[config.mk]
export PLATFORM = ihp-sg13g2
export DESIGN_NAME = serial_adder_ctrl
export DESIGN_NICKNAME = d
export VERILOG_FILES = /design/src/rtl/serial_adder_pkg.sv /design/src/rtl/bit_full_adder.sv /design/src/rtl/serial_adder_ctrl.sv
export SDC_FILE = /design/constraint.sdc
export NUM_CORES = 1
export LEC_CHECK = 0
export BUFFER_PORTS_ARGS = -buffer_cell sg13g2_buf_2
export CORE_MARGIN = 25
export CORE_UTILIZATION = 25
export CTS_CLUSTER_SIZE = 6
export DETAILED_ROUTE_END_ITERATION = 16
export PLACE_DENSITY = 0.42
export SETUP_SLACK_MARGIN = 0.1
export SLEW_MARGIN = 20
export SYNTH_ARGS = -nofsm -noshare
export SYNTH_HDL_FRONTEND = slang
export SYNTH_SLANG_ARGS = --single-unit
[constraint.sdc]
create_clock -name clk -period 2 [get_ports clk]
set_clock_uncertainty 0.05 [all_clocks]
set_input_delay 0 -clock clk [delete_from_list [all_inputs] [get_ports clk]]
set_output_delay 0 -clock clk [all_outputs]
set_load 0.01 [all_outputs]
[src/rtl/serial_adder_pkg.sv]
// Shared types and constants for the bit-serial adder controller.
package serial_adder_pkg;

  localparam int WIDTH_MIN = 2;
  localparam int WIDTH_MAX = 32;

  typedef enum logic [1:0] {
    IDLE = 2'd0,
    RUN  = 2'd1,
    DONE = 2'd2
  } state_t;

  function automatic bit width_legal(input int w);
    return (w >= WIDTH_MIN) && (w <= WIDTH_MAX);
  endfunction

endpackage

[src/rtl/bit_full_adder.sv]
// One-bit full adder cell: two half-adder stages whose carries are ORed.
module bit_full_adder (
  input  logic a,
  input  logic b,
  input  logic cin,
  output logic s,
  output logic cout
);

  logic s1;
  logic c1;
  logic c2;

  assign s1   = a ^ b;
  assign c1   = a & b;
  assign s    = s1 ^ cin;
  assign c2   = s1 & cin;
  assign cout = c1 | c2;

endmodule

[src/rtl/serial_adder_ctrl.sv]
// Bit-serial WIDTH-bit adder: one full-adder cell sequenced LSB-first.
// Optional carry-out port enabled by defining SERIAL_ADDER_CARRY_OUT_EN.
module serial_adder_ctrl
  import serial_adder_pkg::*;
#(
  parameter int WIDTH = 8
) (
  input  logic             clk,
  input  logic             rst_n,
  input  logic             in_valid,
  output logic             in_ready,
  input  logic [WIDTH-1:0] in_a,
  input  logic [WIDTH-1:0] in_b,
  output logic             out_valid,
  input  logic             out_ready,
  output logic [WIDTH-1:0] out_sum,
  output logic             busy
`ifdef SERIAL_ADDER_CARRY_OUT_EN
  ,
  output logic             out_carry
`endif
);

  localparam int                CNT_W    = $clog2(WIDTH);
  localparam logic [CNT_W-1:0] CNT_LAST = CNT_W'(WIDTH - 1);

  state_t           state;
  logic [WIDTH-1:0] sa;
  logic [WIDTH-1:0] sb;
  logic [WIDTH-1:0] ss;
  logic             carry;
  logic [CNT_W-1:0] cnt;
  logic             fa_s;
  logic             fa_cout;
  logic [WIDTH-1:0] ss_next;

  bit_full_adder u_fa (
    .a    (sa[0]),
    .b    (sb[0]),
    .cin  (carry),
    .s    (fa_s),
    .cout (fa_cout)
  );

  // The result register sees this cycle's sum bit as well as the earlier ones.
  assign ss_next = {fa_s, ss[WIDTH-1:1]};

  // NOTE: every flop here uses <= so all of them sample pre-edge values together.
  always_ff @(posedge clk or negedge rst_n) begin
    if (!rst_n) begin
      state     <= IDLE;
      in_ready  <= 1'b1;
      out_valid <= 1'b0;
      busy      <= 1'b0;
      out_sum   <= '0;
      // NOTE: datapath registers are reset too, so an aborted run leaves no stale bits.
      sa        <= '0;
      sb        <= '0;
      ss        <= '0;
      carry     <= 1'b0;
      cnt       <= '0;
`ifdef SERIAL_ADDER_CARRY_OUT_EN
      out_carry <= 1'b0;
`endif
    end else begin
      case (state)
        IDLE: begin
          if (in_valid) begin
            sa       <= in_a;
            sb       <= in_b;
            carry    <= 1'b0;
            cnt      <= '0;
            state    <= RUN;
            in_ready <= 1'b0;
            busy     <= 1'b1;
          end
        end
        RUN: begin
          sa    <= sa >> 1;
          sb    <= sb >> 1;
          ss    <= ss_next;
          carry <= fa_cout;
          if (cnt == CNT_LAST) begin
            // Counter holds on the last bit so it never wraps at power-of-two widths.
            out_sum   <= ss_next;
`ifdef SERIAL_ADDER_CARRY_OUT_EN
            out_carry <= fa_cout;
`endif
            state     <= DONE;
            out_valid <= 1'b1;
          end else begin
            cnt <= cnt + 1'b1;
          end
        end
        DONE: begin
          if (out_ready) begin
            state     <= IDLE;
            out_valid <= 1'b0;
            in_ready  <= 1'b1;
            busy      <= 1'b0;
          end
        end
        default: begin
          state     <= IDLE;
          out_valid <= 1'b0;
          in_ready  <= 1'b1;
          busy      <= 1'b0;
        end
      endcase
    end
  end

endmodule
==> Word-level counts from Yosys, hierarchy flattened <==
Index checks and enable logic that the tools add are counted.
{ "classes": {"bitwise_logic": 7, "addsub": 1, "n_reduce_logical": 8, "n_eq_ne": 7, "mux": 20} }
{ "ops": {"columns": ["cell", "n"], "rows": [
  ["$pmux 8 s2", 2],
  ["$mux 8", 2],
  ["$reduce_and 3->1", 4],
  ["$pmux 1 s3", 3],
  ["$ne 2x2->1 const B", 4],
  ["$mux 2", 3],
  ["$mux 3", 2],
  ["$pmux 2 s3", 1],
  ["$pmux 3 s2", 1],
  ["$mux 1", 5],
  ["$reduce_and 2->1", 2],
  ["$add 3x1->3 const B", 1],
  ["$eq 3x3->1 const B", 1],
  ["$and 1x1->1", 2],
  ["$eq 2x1->1 const B", 1],
  ["$eq 2x2->1 const B", 1],
  ["$logic_not 2->1", 1],
  ["$not 1->1", 2],
  ["$pmux 1 s2", 1],
  ["$reduce_bool 2->1", 1],
  ["$xor 1x1->1", 2],
  ["$or 1x1->1", 1]
]} }
{ "word_totals": {"output_inout_bits": 11, "ff_bits": 41} }

==> Logic depth before layout (Yosys ltp) <==
Gate-level depths: netlist (run 1).
{ "logic_depth": {"ltp_word": 4, "mapped_depth": 5, "mapped_depth_nobuf": 3} }

==> Modules after synthesis <==
From an unflattened synthesis (run 1), not the netlist that was laid out.
{ "unflattened": {"cells_unflattened": 134, "area_unflattened_um2": 3258.7} }
{ "modules_own_cells": {"columns": ["mod", "area_per_inst_um2", "seq_area_each_um2", "cells_each", "n_inst"], "rows": [
  ["serial_adder_ctrl", 3206.0, 1959.6, 129, 1],
  ["bit_full_adder", 52.6, 0.0, 5, 1]
]} }

==> Worst setup path before layout (run 1) <==
No wires, ideal clock.
{ "synth_path": {"path_type": "register -> register", "start": "register state[1]", "end": "register out_sum[7]", "t_arrival_ns": 0.721, "path_slack_ns": 1.107, "setup_ns": 0.122, "synth_period_minus_slack_ns": 0.893, "n_path_buf": 1, "path_stages_with_launch": 5, "t_required_ns": 1.828, "path_cell_list": "dfrbpq_1 -> nand2b_2 -> nor2_1 -> buf_4 -> mux2_1"} }
{ "synth_between": {"elab_chain_len": 2} }
{ "synth_lines": {"columns": ["item", "line", "text"], "rows": [
  ["from (decl)", "serial_adder_ctrl.sv:27", "state_t state;"],
  ["from (signal assigned)", "serial_adder_ctrl.sv:51", "state <= IDLE;"],
  ["from (signal assigned)", "serial_adder_ctrl.sv:73", "state <= RUN;"],
  ["from (signal assigned)", "serial_adder_ctrl.sv:89", "state <= DONE;"],
  ["$eq 2x1->1", "serial_adder_ctrl.sv:66", "case (state)"],
  ["$reduce_and 2->1 (no source line)", null, null],
  ["to (signal assigned)", "serial_adder_ctrl.sv:85", "out_sum <= ss_next;"],
  ["to (decl)", "serial_adder_ctrl.sv:16", "output logic [WIDTH-1:0] out_sum,"]
]} }
Every way passes these cells.
A chain may end at the register's enable or synchronous reset.

==> Final worst setup path (run 1) <==
{ "layout_path": {"start": "register state[1]", "end": "register sa[3]"} }
{ "layout_between": {"elab_chain_len": 3} }
{ "layout_lines": {"columns": ["item", "line", "text"], "rows": [
  ["$eq 2x1->1 or $logic_not 2->1 (tied branches)", "serial_adder_ctrl.sv:66", null],
  ["$reduce_bool 2->1 (no source line) or $ne 2x2->1 (tied branches)", null, null],
  ["$reduce_and 2->1 (no source line)", null, null],
  ["to (signal assigned)", "serial_adder_ctrl.sv:69", "sa <= in_a;"],
  ["to (signal assigned)", "serial_adder_ctrl.sv:79", "sa <= sa >> 1;"],
  ["to (decl)", "serial_adder_ctrl.sv:28", "logic [WIDTH-1:0] sa;"]
]} }
Several ways; a longest one is shown, not always the timed one.

==> results of run 1 <==
-- area by class of cell --
type | count | area [µm²]
clock buffers | 9 | 131
fillers | 800 | 8570
inverters | 6 | 32.7
multi-input cells | 79 | 1150
flip-flops and latches | 40 | 1960
repair buffers | 56 | 581
-- flip-flops by register name (all words and copies together) (netlist names) --
register,count
sb,8
in_ready,1
busy,1
out_sum,8
ss,7
state,2
sa,8
carry,1
cnt,3
out_valid,1
-- logic make-up (layout without fill, tap and decap cells) --
group,after synthesis,after routing,share of synthesized area [%]
DFF,40,40,60.4
muxes,43,43,24.0
xor gates and xnor gates,2,2,0.894
buffers and inverters,12,71,4.30
AOI/OAI and AO/OA,18,18,5.70
and+or+nand+nor,16,16,4.70
-- path summary, 6_finish.rpt --
kind | end | cells past startpoint | slack [ps] | start
max | sa[3]$_DFFE_PN0P_ | 5 | 710 | state[1]$_DFFE_PN0P_
max reg2reg | sa[3]$_DFFE_PN0P_ | 5 | 710 | state[1]$_DFFE_PN0P_
min reg2reg | in_ready$_DFFE_PN1P_ | 2 | 250 | in_ready$_DFFE_PN1P_
min in group asynchronous | ss[3]$_DFFE_PN0P_ | 2 | 310 | rst_n
max in group asynchronous | sa[0]$_DFFE_PN0P_ | 5 | 940 | rst_n
min | sb[3]$_DFFE_PN0P_ | 3 | 10 | in_b[3]
-- through the flow --
stage | hold WS [ps] | util (%)
final | 11.4 | 31.0
after global routing | 2.18 | 31.0
after CTS | 0.749 | 30.7
after detailed placement | 164 | 28.2
after global placement | 163 | 28.2
after floorplan | 47.0 | -
-- worst reg2reg max path, stage delays in order, from the launching register on --
cell	delay, ps
dfrbpq_1	220
nand2b_2	110
buf_1	200
buf_1	260
mux2_1	220
mux2_1	110
-- layer usage --
metal / GRT usage, % / vias to the layer above / wire (µm)
Metal5: 0 / - / 0
Metal4: 0 / 0 / 18
Metal3: 4.97 / 6 / 2470
Metal2: 6.54 / 480 / 2750
Metal1: - / 616 / -
-- what timing repair did --
| item | CTS | global route |
|---|---|---|
| hold endpoints to repair | 13 | 2 |
| hold buffers | 11 | 2 |
| endpoints found under the setup margin | 0 | 0 |
-- power by group through the flow --
stage,clock [W],sequential (W),combinational [W]
after floorplan,0,0.00177,0.000792
after global placement,0,0.00180,0.000939
after detailed placement,0,0.00180,0.000945
after CTS,0.000352,0.00179,0.000964
after global routing,0.000382,0.00182,0.00104
final,0.000334,0.00178,0.000947
-- placed cells by master, fill, tap and decap left out, drive strengths merged, types with 2 or more instances in the layout --
master       instances
a21o                 6
a21oi                8
buf                 52
dfrbpq              40
dlygate4sd3         13
inv                  6
mux2                43
nand2                2
nand2b               3
nor3                 5
o21ai                4
or2                  2
xnor2                2
==> results.py, run 1 <==
metrics = {
    "logic_synthesis": {
        "yosysMostFrequentCell": "mux2_1",
        "yosysUniqueCellTypes": 19,
        "syn-num-nets": 151,
        "ys_ff_latch": 40,
        "synth_ff_type": "dfrbpq_1",
        "syn_avg_cell_area_um2": 24.8,
        "netlist_top_cells_area": "dfrbpq_1, mux2_1, a21o_1",
        "synth_top_area_cell": "dfrbpq_1",
        "ys_seq_area_share_pct": 60.4,
        "syn_inst": 131,
        "ys_top_cells_by_count": "mux2_1, dfrbpq_1, a21oi_1",
        "synthDominantCellAreaShare_pct": 60.4,
        "syn_area_um2": 3250,
        "yosys_warnings": 1,
    },
    "setup_path": {
        "critPathRequiredTime_ps": 2060,
        "path_class": "reg -> reg",
        "critPathTopFamily": "buffers and inverters",
        "slowest_delay_ps": 260,
        "crit_buf_inv": 2,
        "cp_max_fo": 8,
        "crit_chain": "nand2b_2, buf_1, buf_1, mux2_1, mux2_1",
        "critPathSlowestCell": "buf_1",
        "cp-end-kind": "flop",
        "crit_arrival_ps": 1350,
        "start_kind": "flop",
    },
    "clock_tree": {
        "cts_resized": 0,
        "cts_root_buf": "buf_4",
        "cts_max_level": 3,
        "clock_path_buffers": 2,
        "cts_tree": "done",
        "clkSlewWorstSetupHoldPaths_ps": 40,
        "clock_latency_ps": 220,
        "post-cts-setup-buffer-count": 0,
        "cts.sinks": 40,
        "cts_made_buffers": 9,
    },
    "sta": {
        "worstMarginPinSlew_ps": 380,
        "hold_viol_final": 0,
        "min_period_over_period_pct": 64.5,
        "fin_crit_ps": 1290,
        "clock.fmax_mhz": 775,
        "rsz0062_at_grt": "no",
        "slew_headroom_pct": 84.9,
        "setup_viol_count_final": 0,
        "setup_ws_ps": 709,
        "slew_viol_final": 0,
        "tns_ps": 0,
        "drv_fanout": 0,
    },
    "global_routing": {
        "grt_pass1_vias": 1260,
        "grt_max_degree": 9,
        "antenna_found_initial": 0,
        "grt_first_pass_wirelength_um": 8120,
        "track_usage_pct": 2.84,
        "overflow": 0,
    },
    "power_and_ir_drop": {
        "p_sw_w": 0.000669,
        "powerDensity_nw_per_um2": 795,
        "switching_share_pct": 21.8,
        "p_leak_nw": 559,
        "p_seq_share_pct": 58.2,
        "ir_drop_mv": 4.36,
        "pwr-share-clk_pct": 10.9,
        "power.total_w": 0.00306,
        "p_int_w": 0.00239,
        "comb_power_share_pct": 30.9,
    },
    "routing": {
        "firstDrtPassIters": 4,
        "vias_per_cell": 5.80,
        "drc": 0,
        "wl_um": 5230,
        "drt_iter0_markers": 31,
        "vias": 1102,
        "ant_nets": 0,
        "post_drt_wl_per_cell_um": 27.5,
    },
    "finish": {
        "diodes": 0,
        "area_delta_synth_final_pct": 18.6,
        "final_area_um2": 3850,
        "finalNetCount": 212,
        "drive_above_1_share_pct": 21.6,
        "finalNonFillerCells": 190,
    },
    "status": {
        "run_status": "finished clean",
    },
    "floorplan": {
        "top_level_ports": 31,
        "num_rows": 29,
        "start_util_pct": 26.1,
        "taps": 0,
        "die_h_um": 164,
        "die_x_um": 164,
        "dieArea_um2": 26900,
        "core-area_um2": 12400,
    },
    "placed_design": {
        "dpl.cell_count": 168,
        "hpwl_um": 4020,
        "finalWeightedCongestion": 0.478,
        "portBuffers": 30,
        "place_area_um2": 3510,
        "post-place-ws_ps": 713,
    },
    "min_path": {
        "hp-class": "in -> reg",
    },
    "flow_run": {
        "cap_violations": 0,
    },
}
Note: power is estimated with default switching activity, not from simulation.
==> inputs of run 2 (changes only) <==
- clock period: 2 -> 1.32 ns (I/O delays scaled with it)
==> results.py, run 2 (synthesis results as in run 1) <==
metrics = {
    "finish": {
        "area_delta_synth_final_pct": 17.9,
        "final_cell_mix": "mux2_1, dfrbpq_1, buf_2",
        "reg_top3": "out_sum: 8 flops, sa: 8 flops, sb: 8 flops",
        "finalNetCount": 211,
        "diodes": 0,
        "drive_above_1_share_pct": 22.8,
        "n_fill_cell": 822,
        "final_common_cell": "mux2_1",
    },
    "sta": {
        "setup_viol_count_final": 0,
        "slew_viol_final": 0,
        "slew_headroom_pct": 88.5,
        "worstMarginPinSlew_ps": 289,
        "drv_fanout": 0,
        "fin_crit_ps": 1130,
        "rsz0062_at_grt": "no",
        "min_period_over_period_pct": 85.6,
        "tns_ps": 0,
        "hold_viol_final": 0,
        "clock.fmax_mhz": 885,
    },
    "clock_tree": {
        "cts_root_buf": "buf_4",
        "clock_path_buffers": 2,
        "cts_resized": 0,
        "cts.sinks": 40,
        "clkSlewWorstSetupHoldPaths_ps": 40,
        "cts_tree": "done",
        "cts_made_buffers": 9,
        "cts_max_level": 3,
        "clock_latency_ps": 230,
        "post-cts-setup-buffer-count": 0,
    },
    "routing": {
        "vias": 1124,
        "drc": 0,
        "firstDrtPassIters": 4,
        "vias_per_cell": 5.95,
        "wl_metal2_um": 2760,
        "post_drt_wl_per_cell_um": 28.3,
        "ant_nets": 0,
        "metal4_wirelength_um": 13,
        "drt_iter0_markers": 32,
        "dr_wl_metal3_um": 2570,
        "wl_um": 5350,
    },
    "floorplan": {
        "num_rows": 29,
        "core-area_um2": 12400,
        "die_x_um": 164,
        "taps": 0,
        "dieArea_um2": 26900,
        "top_level_ports": 31,
        "start_util_pct": 26.1,
        "die_h_um": 164,
    },
    "placed_design": {
        "finalWeightedCongestion": 0.484,
        "portBuffers": 30,
        "hpwl_um": 4170,
    },
    "power_and_ir_drop": {
        "powerDensity_nw_per_um2": 1220,
        "p_seq_share_pct": 57.9,
        "p_int_w": 0.00363,
        "p_sw_w": 0.00103,
        "power.total_w": 0.00466,
        "p_leak_nw": 557,
        "ir_drop_mv": 7.67,
        "switching_share_pct": 22.2,
        "pwr-share-clk_pct": 10.8,
        "comb_power_share_pct": 31.2,
    },
    "setup_path": {
        "critPathSlowestCell": "dfrbpq_1",
        "worst-path-stages": 4,
        "crit_chain": "nand2b_2, buf_1, buf_1, mux2_1",
        "cp-end-kind": "flop",
        "cp_common_cell": "buf_1",
        "critPathTopFamily": "buffers and inverters",
        "path_class": "reg -> reg",
        "cp_max_fo": 7,
        "ff2ff_path_depth": 4,
        "start_kind": "flop",
        "crit_arrival_ps": 1190,
        "crit_buf_inv": 2,
        "critPathRequiredTime_ps": 1380,
        "slowest_delay_ps": 230,
    },
    "global_routing": {
        "track_usage_pct": 2.91,
        "grt_max_degree": 9,
        "antenna_found_initial": 0,
        "overflow": 0,
        "grt_pass1_vias": 1286,
        "grt_first_pass_wirelength_um": 8220,
    },
    "min_path": {
        "min_path_cells": 3,
        "hp-class": "in -> reg",
    },
    "flow_run": {
        "cap_violations": 0,
    },
    "status": {
        "run_status": "finished clean",
    },
}
==> run 2: worst min-delay path, stage by stage <==
cell and delay [ps]:
buf_2 50, mux2_1 90, mux2_1 90
==> run 2: cell type report <==
cell class	count	area, µm²	area share (%)
multi-input cells	79	1150	30.0
flip-flops and latches	40	1960	51.2
repair buffers	55	559	14.6
inverters	6	32.7	0.853
clock buffers	9	131	3.41
==> run 2: path summary, 6_finish.rpt <==
check                                          start                   end  slack [ps]
worst max-delay path            state[1]$_DFFE_PN0P_     ss[6]$_DFFE_PN0P_         190
worst min-delay path                         in_a[6]     sa[6]$_DFFE_PN0P_          10
worst max register to register  state[1]$_DFFE_PN0P_     ss[6]$_DFFE_PN0P_         190
worst min register to register  in_ready$_DFFE_PN1P_  in_ready$_DFFE_PN1P_         250
max in group asynchronous                      rst_n     sa[1]$_DFFE_PN0P_         500
min in group asynchronous                      rst_n  in_ready$_DFFE_PN1P_         340
==> run 2: routing by layer <==
layer	track usage, %	vias up	share of wire (%)
Metal1	-	616	-
Metal5	0	-	0
Metal2	6.36	500	52
Metal3	5.38	8	48
Metal4	0	0	0.24
==> run 2: what timing repair did <==
action                                 in CTS  in global routing
hold buffers                               10                  1
endpoints found under the hold margin      13                  1
setup endpoints to repair                   0                  0
==> run 2: through the flow <==
step	utilization [%]	std cells	hold WS [ps]	area (µm²)	worst slack (ps)
global route	30.8	189	0.305	3830	116
floorplan	-	131	47.0	3250	427
global placement	28.3	169	180	3520	233
detailed placement	28.3	169	189	3520	198
CTS	30.7	188	2.53	3810	183
finish	30.8	189	10.2	3830	190
==> run 2: power groups by stage <==
stage / Sequential (W) / Combinational [W] / Clock, W
global route: 0.00276 / 0.00161 / 0.000576
finish: 0.00270 / 0.00146 / 0.000505
CTS: 0.00271 / 0.00149 / 0.000527
detailed placement: 0.00273 / 0.00146 / 0
global placement: 0.00272 / 0.00143 / 0
floorplan: 0.00268 / 0.00120 / 0
==> inputs of run 3 (changes only) <==
- ABC_AREA: not set -> 1
- CORE_UTILIZATION: 25 -> 55
- PLACE_DENSITY: 0.42 -> 0.8
==> results.py, run 3 <==
metrics = {
    "sta": {
        "hold_viol_final": 0,
        "slew_viol_final": 0,
        "drv_fanout": 0,
        "min_period_over_period_pct": 83.5,
        "worstMarginPinSlew_ps": 438,
        "rsz0062_at_grt": "no",
        "setup_viol_count_final": 0,
        "clock.fmax_mhz": 908,
        "tns_ps": 0,
        "fin_crit_ps": 1100,
        "slew_headroom_pct": 82.5,
    },
    "placed_design": {
        "hpwl_um": 4180,
        "finalWeightedCongestion": 0.484,
        "place_area_um2": 3650,
        "portBuffers": 30,
    },
    "power_and_ir_drop": {
        "p_leak_nw": 137,
        "comb_power_share_pct": 31.0,
        "p_sw_w": 0.00125,
        "ir_drop_mv": 16.4,
        "pwr-share-clk_pct": 11.2,
        "p_seq_share_pct": 57.8,
        "powerDensity_nw_per_um2": 1120,
        "p_int_w": 0.00330,
        "switching_share_pct": 27.4,
    },
    "routing": {
        "firstDrtPassIters": 4,
        "drt_iter0_markers": 104,
        "post_drt_wl_per_cell_um": 21.9,
        "ant_nets": 0,
        "vias": 1528,
        "dr_wl_metal3_um": 2520,
        "vias_per_cell": 5.72,
        "metal4_wirelength_um": 116,
        "wl_um": 5850,
        "drc": 0,
        "wl_metal2_um": 3210,
    },
    "clock_tree": {
        "cts_resized": 0,
        "clkSlewWorstSetupHoldPaths_ps": 40,
        "post-cts-setup-buffer-count": 0,
        "cts.sinks": 40,
        "clock_latency_ps": 220,
        "cts_made_buffers": 9,
        "cts_tree": "done",
        "clock_path_buffers": 2,
        "cts_max_level": 3,
        "cts_root_buf": "buf_4",
        "holdBufCountCts": 18,
    },
    "floorplan": {
        "start_util_pct": 56.7,
        "die_h_um": 127,
        "top_level_ports": 31,
        "die_x_um": 127,
        "core-area_um2": 5810,
        "dieArea_um2": 16200,
        "num_rows": 20,
        "taps": 0,
    },
    "global_routing": {
        "overflow": 0,
        "grt_max_degree": 9,
        "track_usage_pct": 5.14,
        "grt_pass1_vias": 1518,
        "grt_first_pass_wirelength_um": 9210,
        "antenna_found_initial": 0,
    },
    "finish": {
        "final_util_pct": 70.1,
        "area_delta_synth_final_pct": 23.6,
        "finalNetCount": 289,
        "final_cell_mix": "dfrbpq_1, buf_2, nand2_1",
        "diodes": 0,
        "drive_above_1_share_pct": 19.5,
        "final_area_um2": 4070,
        "reg_top3": "out_sum: 8 flops, sa: 8 flops, sb: 8 flops",
        "n_fill_cell": 272,
        "final_common_cell": "dfrbpq_1",
    },
    "setup_path": {
        "cp-end-kind": "flop",
        "path_class": "reg -> reg",
        "critPathRequiredTime_ps": 1350,
        "start_kind": "flop",
        "cp_max_fo": 8,
        "crit_arrival_ps": 1140,
    },
    "flow_run": {
        "cap_violations": 0,
    },
    "min_path": {
        "hp-class": "in -> async",
    },
    "logic_synthesis": {
        "synthDominantCellAreaShare_pct": 59.5,
        "syn_inst": 198,
        "ys_ff_latch": 40,
        "synth_top_area_cell": "dfrbpq_1",
        "yosysMostFrequentCell": "dfrbpq_1",
        "ys_seq_area_share_pct": 59.5,
        "yosys_warnings": 1,
        "ys_top_cells_by_count": "dfrbpq_1, nand2_1, o21ai_1",
        "synth_ff_type": "dfrbpq_1",
        "syn-num-nets": 218,
        "syn_area_um2": 3290,
        "yosysUniqueCellTypes": 17,
        "syn_avg_cell_area_um2": 16.6,
        "netlist_top_cells_area": "dfrbpq_1, o21ai_1, nand2_1",
    },
    "status": {
        "run_status": "finished clean",
    },
}
[run 3: changes by cell type after synthesis, moves of 3 or more]
cell	change
mux2_1	-43
nand2_1	+29
nor3_1	-5
nor2_2	+3
inv_1	+11
a21oi_1	+15
o21ai_1	+22
a21o_1	-6
buf_2	+5
nand3_1	+5
nand2b_1	+12
nor2_1	+22
[run 3: cell type report]
class / count / area, µm² / share of cell area, %
repair buffers: 69 / 771 / 18.9
inverters: 19 / 111 / 2.72
clock buffers: 9 / 131 / 3.21
multi-input cells: 130 / 1100 / 27.0
flip-flops and latches: 40 / 1960 / 48.1
[run 3: worst paths after layout]
check                      slack, ps            startpoint  cells after the start                    to
min                              100                 rst_n                      2     sa[2]$_DFFE_PN0P_
min reg2reg                      240  in_ready$_DFFE_PN1P_                      2  in_ready$_DFFE_PN1P_
min in group clk                 240  in_ready$_DFFE_PN1P_                      2  in_ready$_DFFE_PN1P_
max                              220  state[0]$_DFFE_PN0P_                      6     ss[3]$_DFFE_PN0P_
max in group asynchronous        960                 rst_n                      2     carry$_DFFE_PN0P_
max reg2reg                      220  state[0]$_DFFE_PN0P_                      6     ss[3]$_DFFE_PN0P_
[run 3: per-layer routing]
layer | vias up | global-route usage [%] | part of all wire, %
Metal5 | - | 0 | 0
Metal4 | 0 | 0 | 2.0
Metal3 | 34 | 7.85 | 43
Metal2 | 684 | 13.4 | 55
Metal1 | 810 | - | -
[run 3: metrics by stage]
stage	setup WS, ps	power, W	hold WS, ps	cells
after floorplan	474	0.00358	47.0	198
after global placement	291	0.00393	115	240
after detailed placement	253	0.00401	120	240
after CTS	226	0.00455	98.9	267
after global routing	132	0.00482	118	267
final	218	0.00455	103	267
[run 3: power by group through the flow]
| stage | Combinational, W | Sequential (W) | Clock (W) |
|---|---|---|---|
| 4_1_cts | 0.00140 | 0.00263 | 0.000516 |
| 5_1_grt | 0.00158 | 0.00268 | 0.000559 |
| 3_5_place_dp | 0.00137 | 0.00264 | 0 |
| 3_3_place_gp | 0.00130 | 0.00263 | 0 |
| 6_report | 0.00141 | 0.00263 | 0.000509 |
| 2_1_floorplan | 0.000962 | 0.00262 | 0 |
[run 3: critical path: stages, from the launching register on]
cell and delay (ps):
dfrbpq_1 220, inv_4 40, nor2_2 150, buf_1 210
buf_1 180, nand2_1 70, o21ai_1 50
[run 3: kinds of logic (layout without fill, tap and decap cells)]
family / Yosys count / after routing / share of synthesized area (%)
AOI/OAI and AO/OA: 50 / 50 / 13.9
and+or+nand+nor: 80 / 80 / 19.4
buffers and inverters: 28 / 97 / 7.11
DFF: 40 / 40 / 59.5
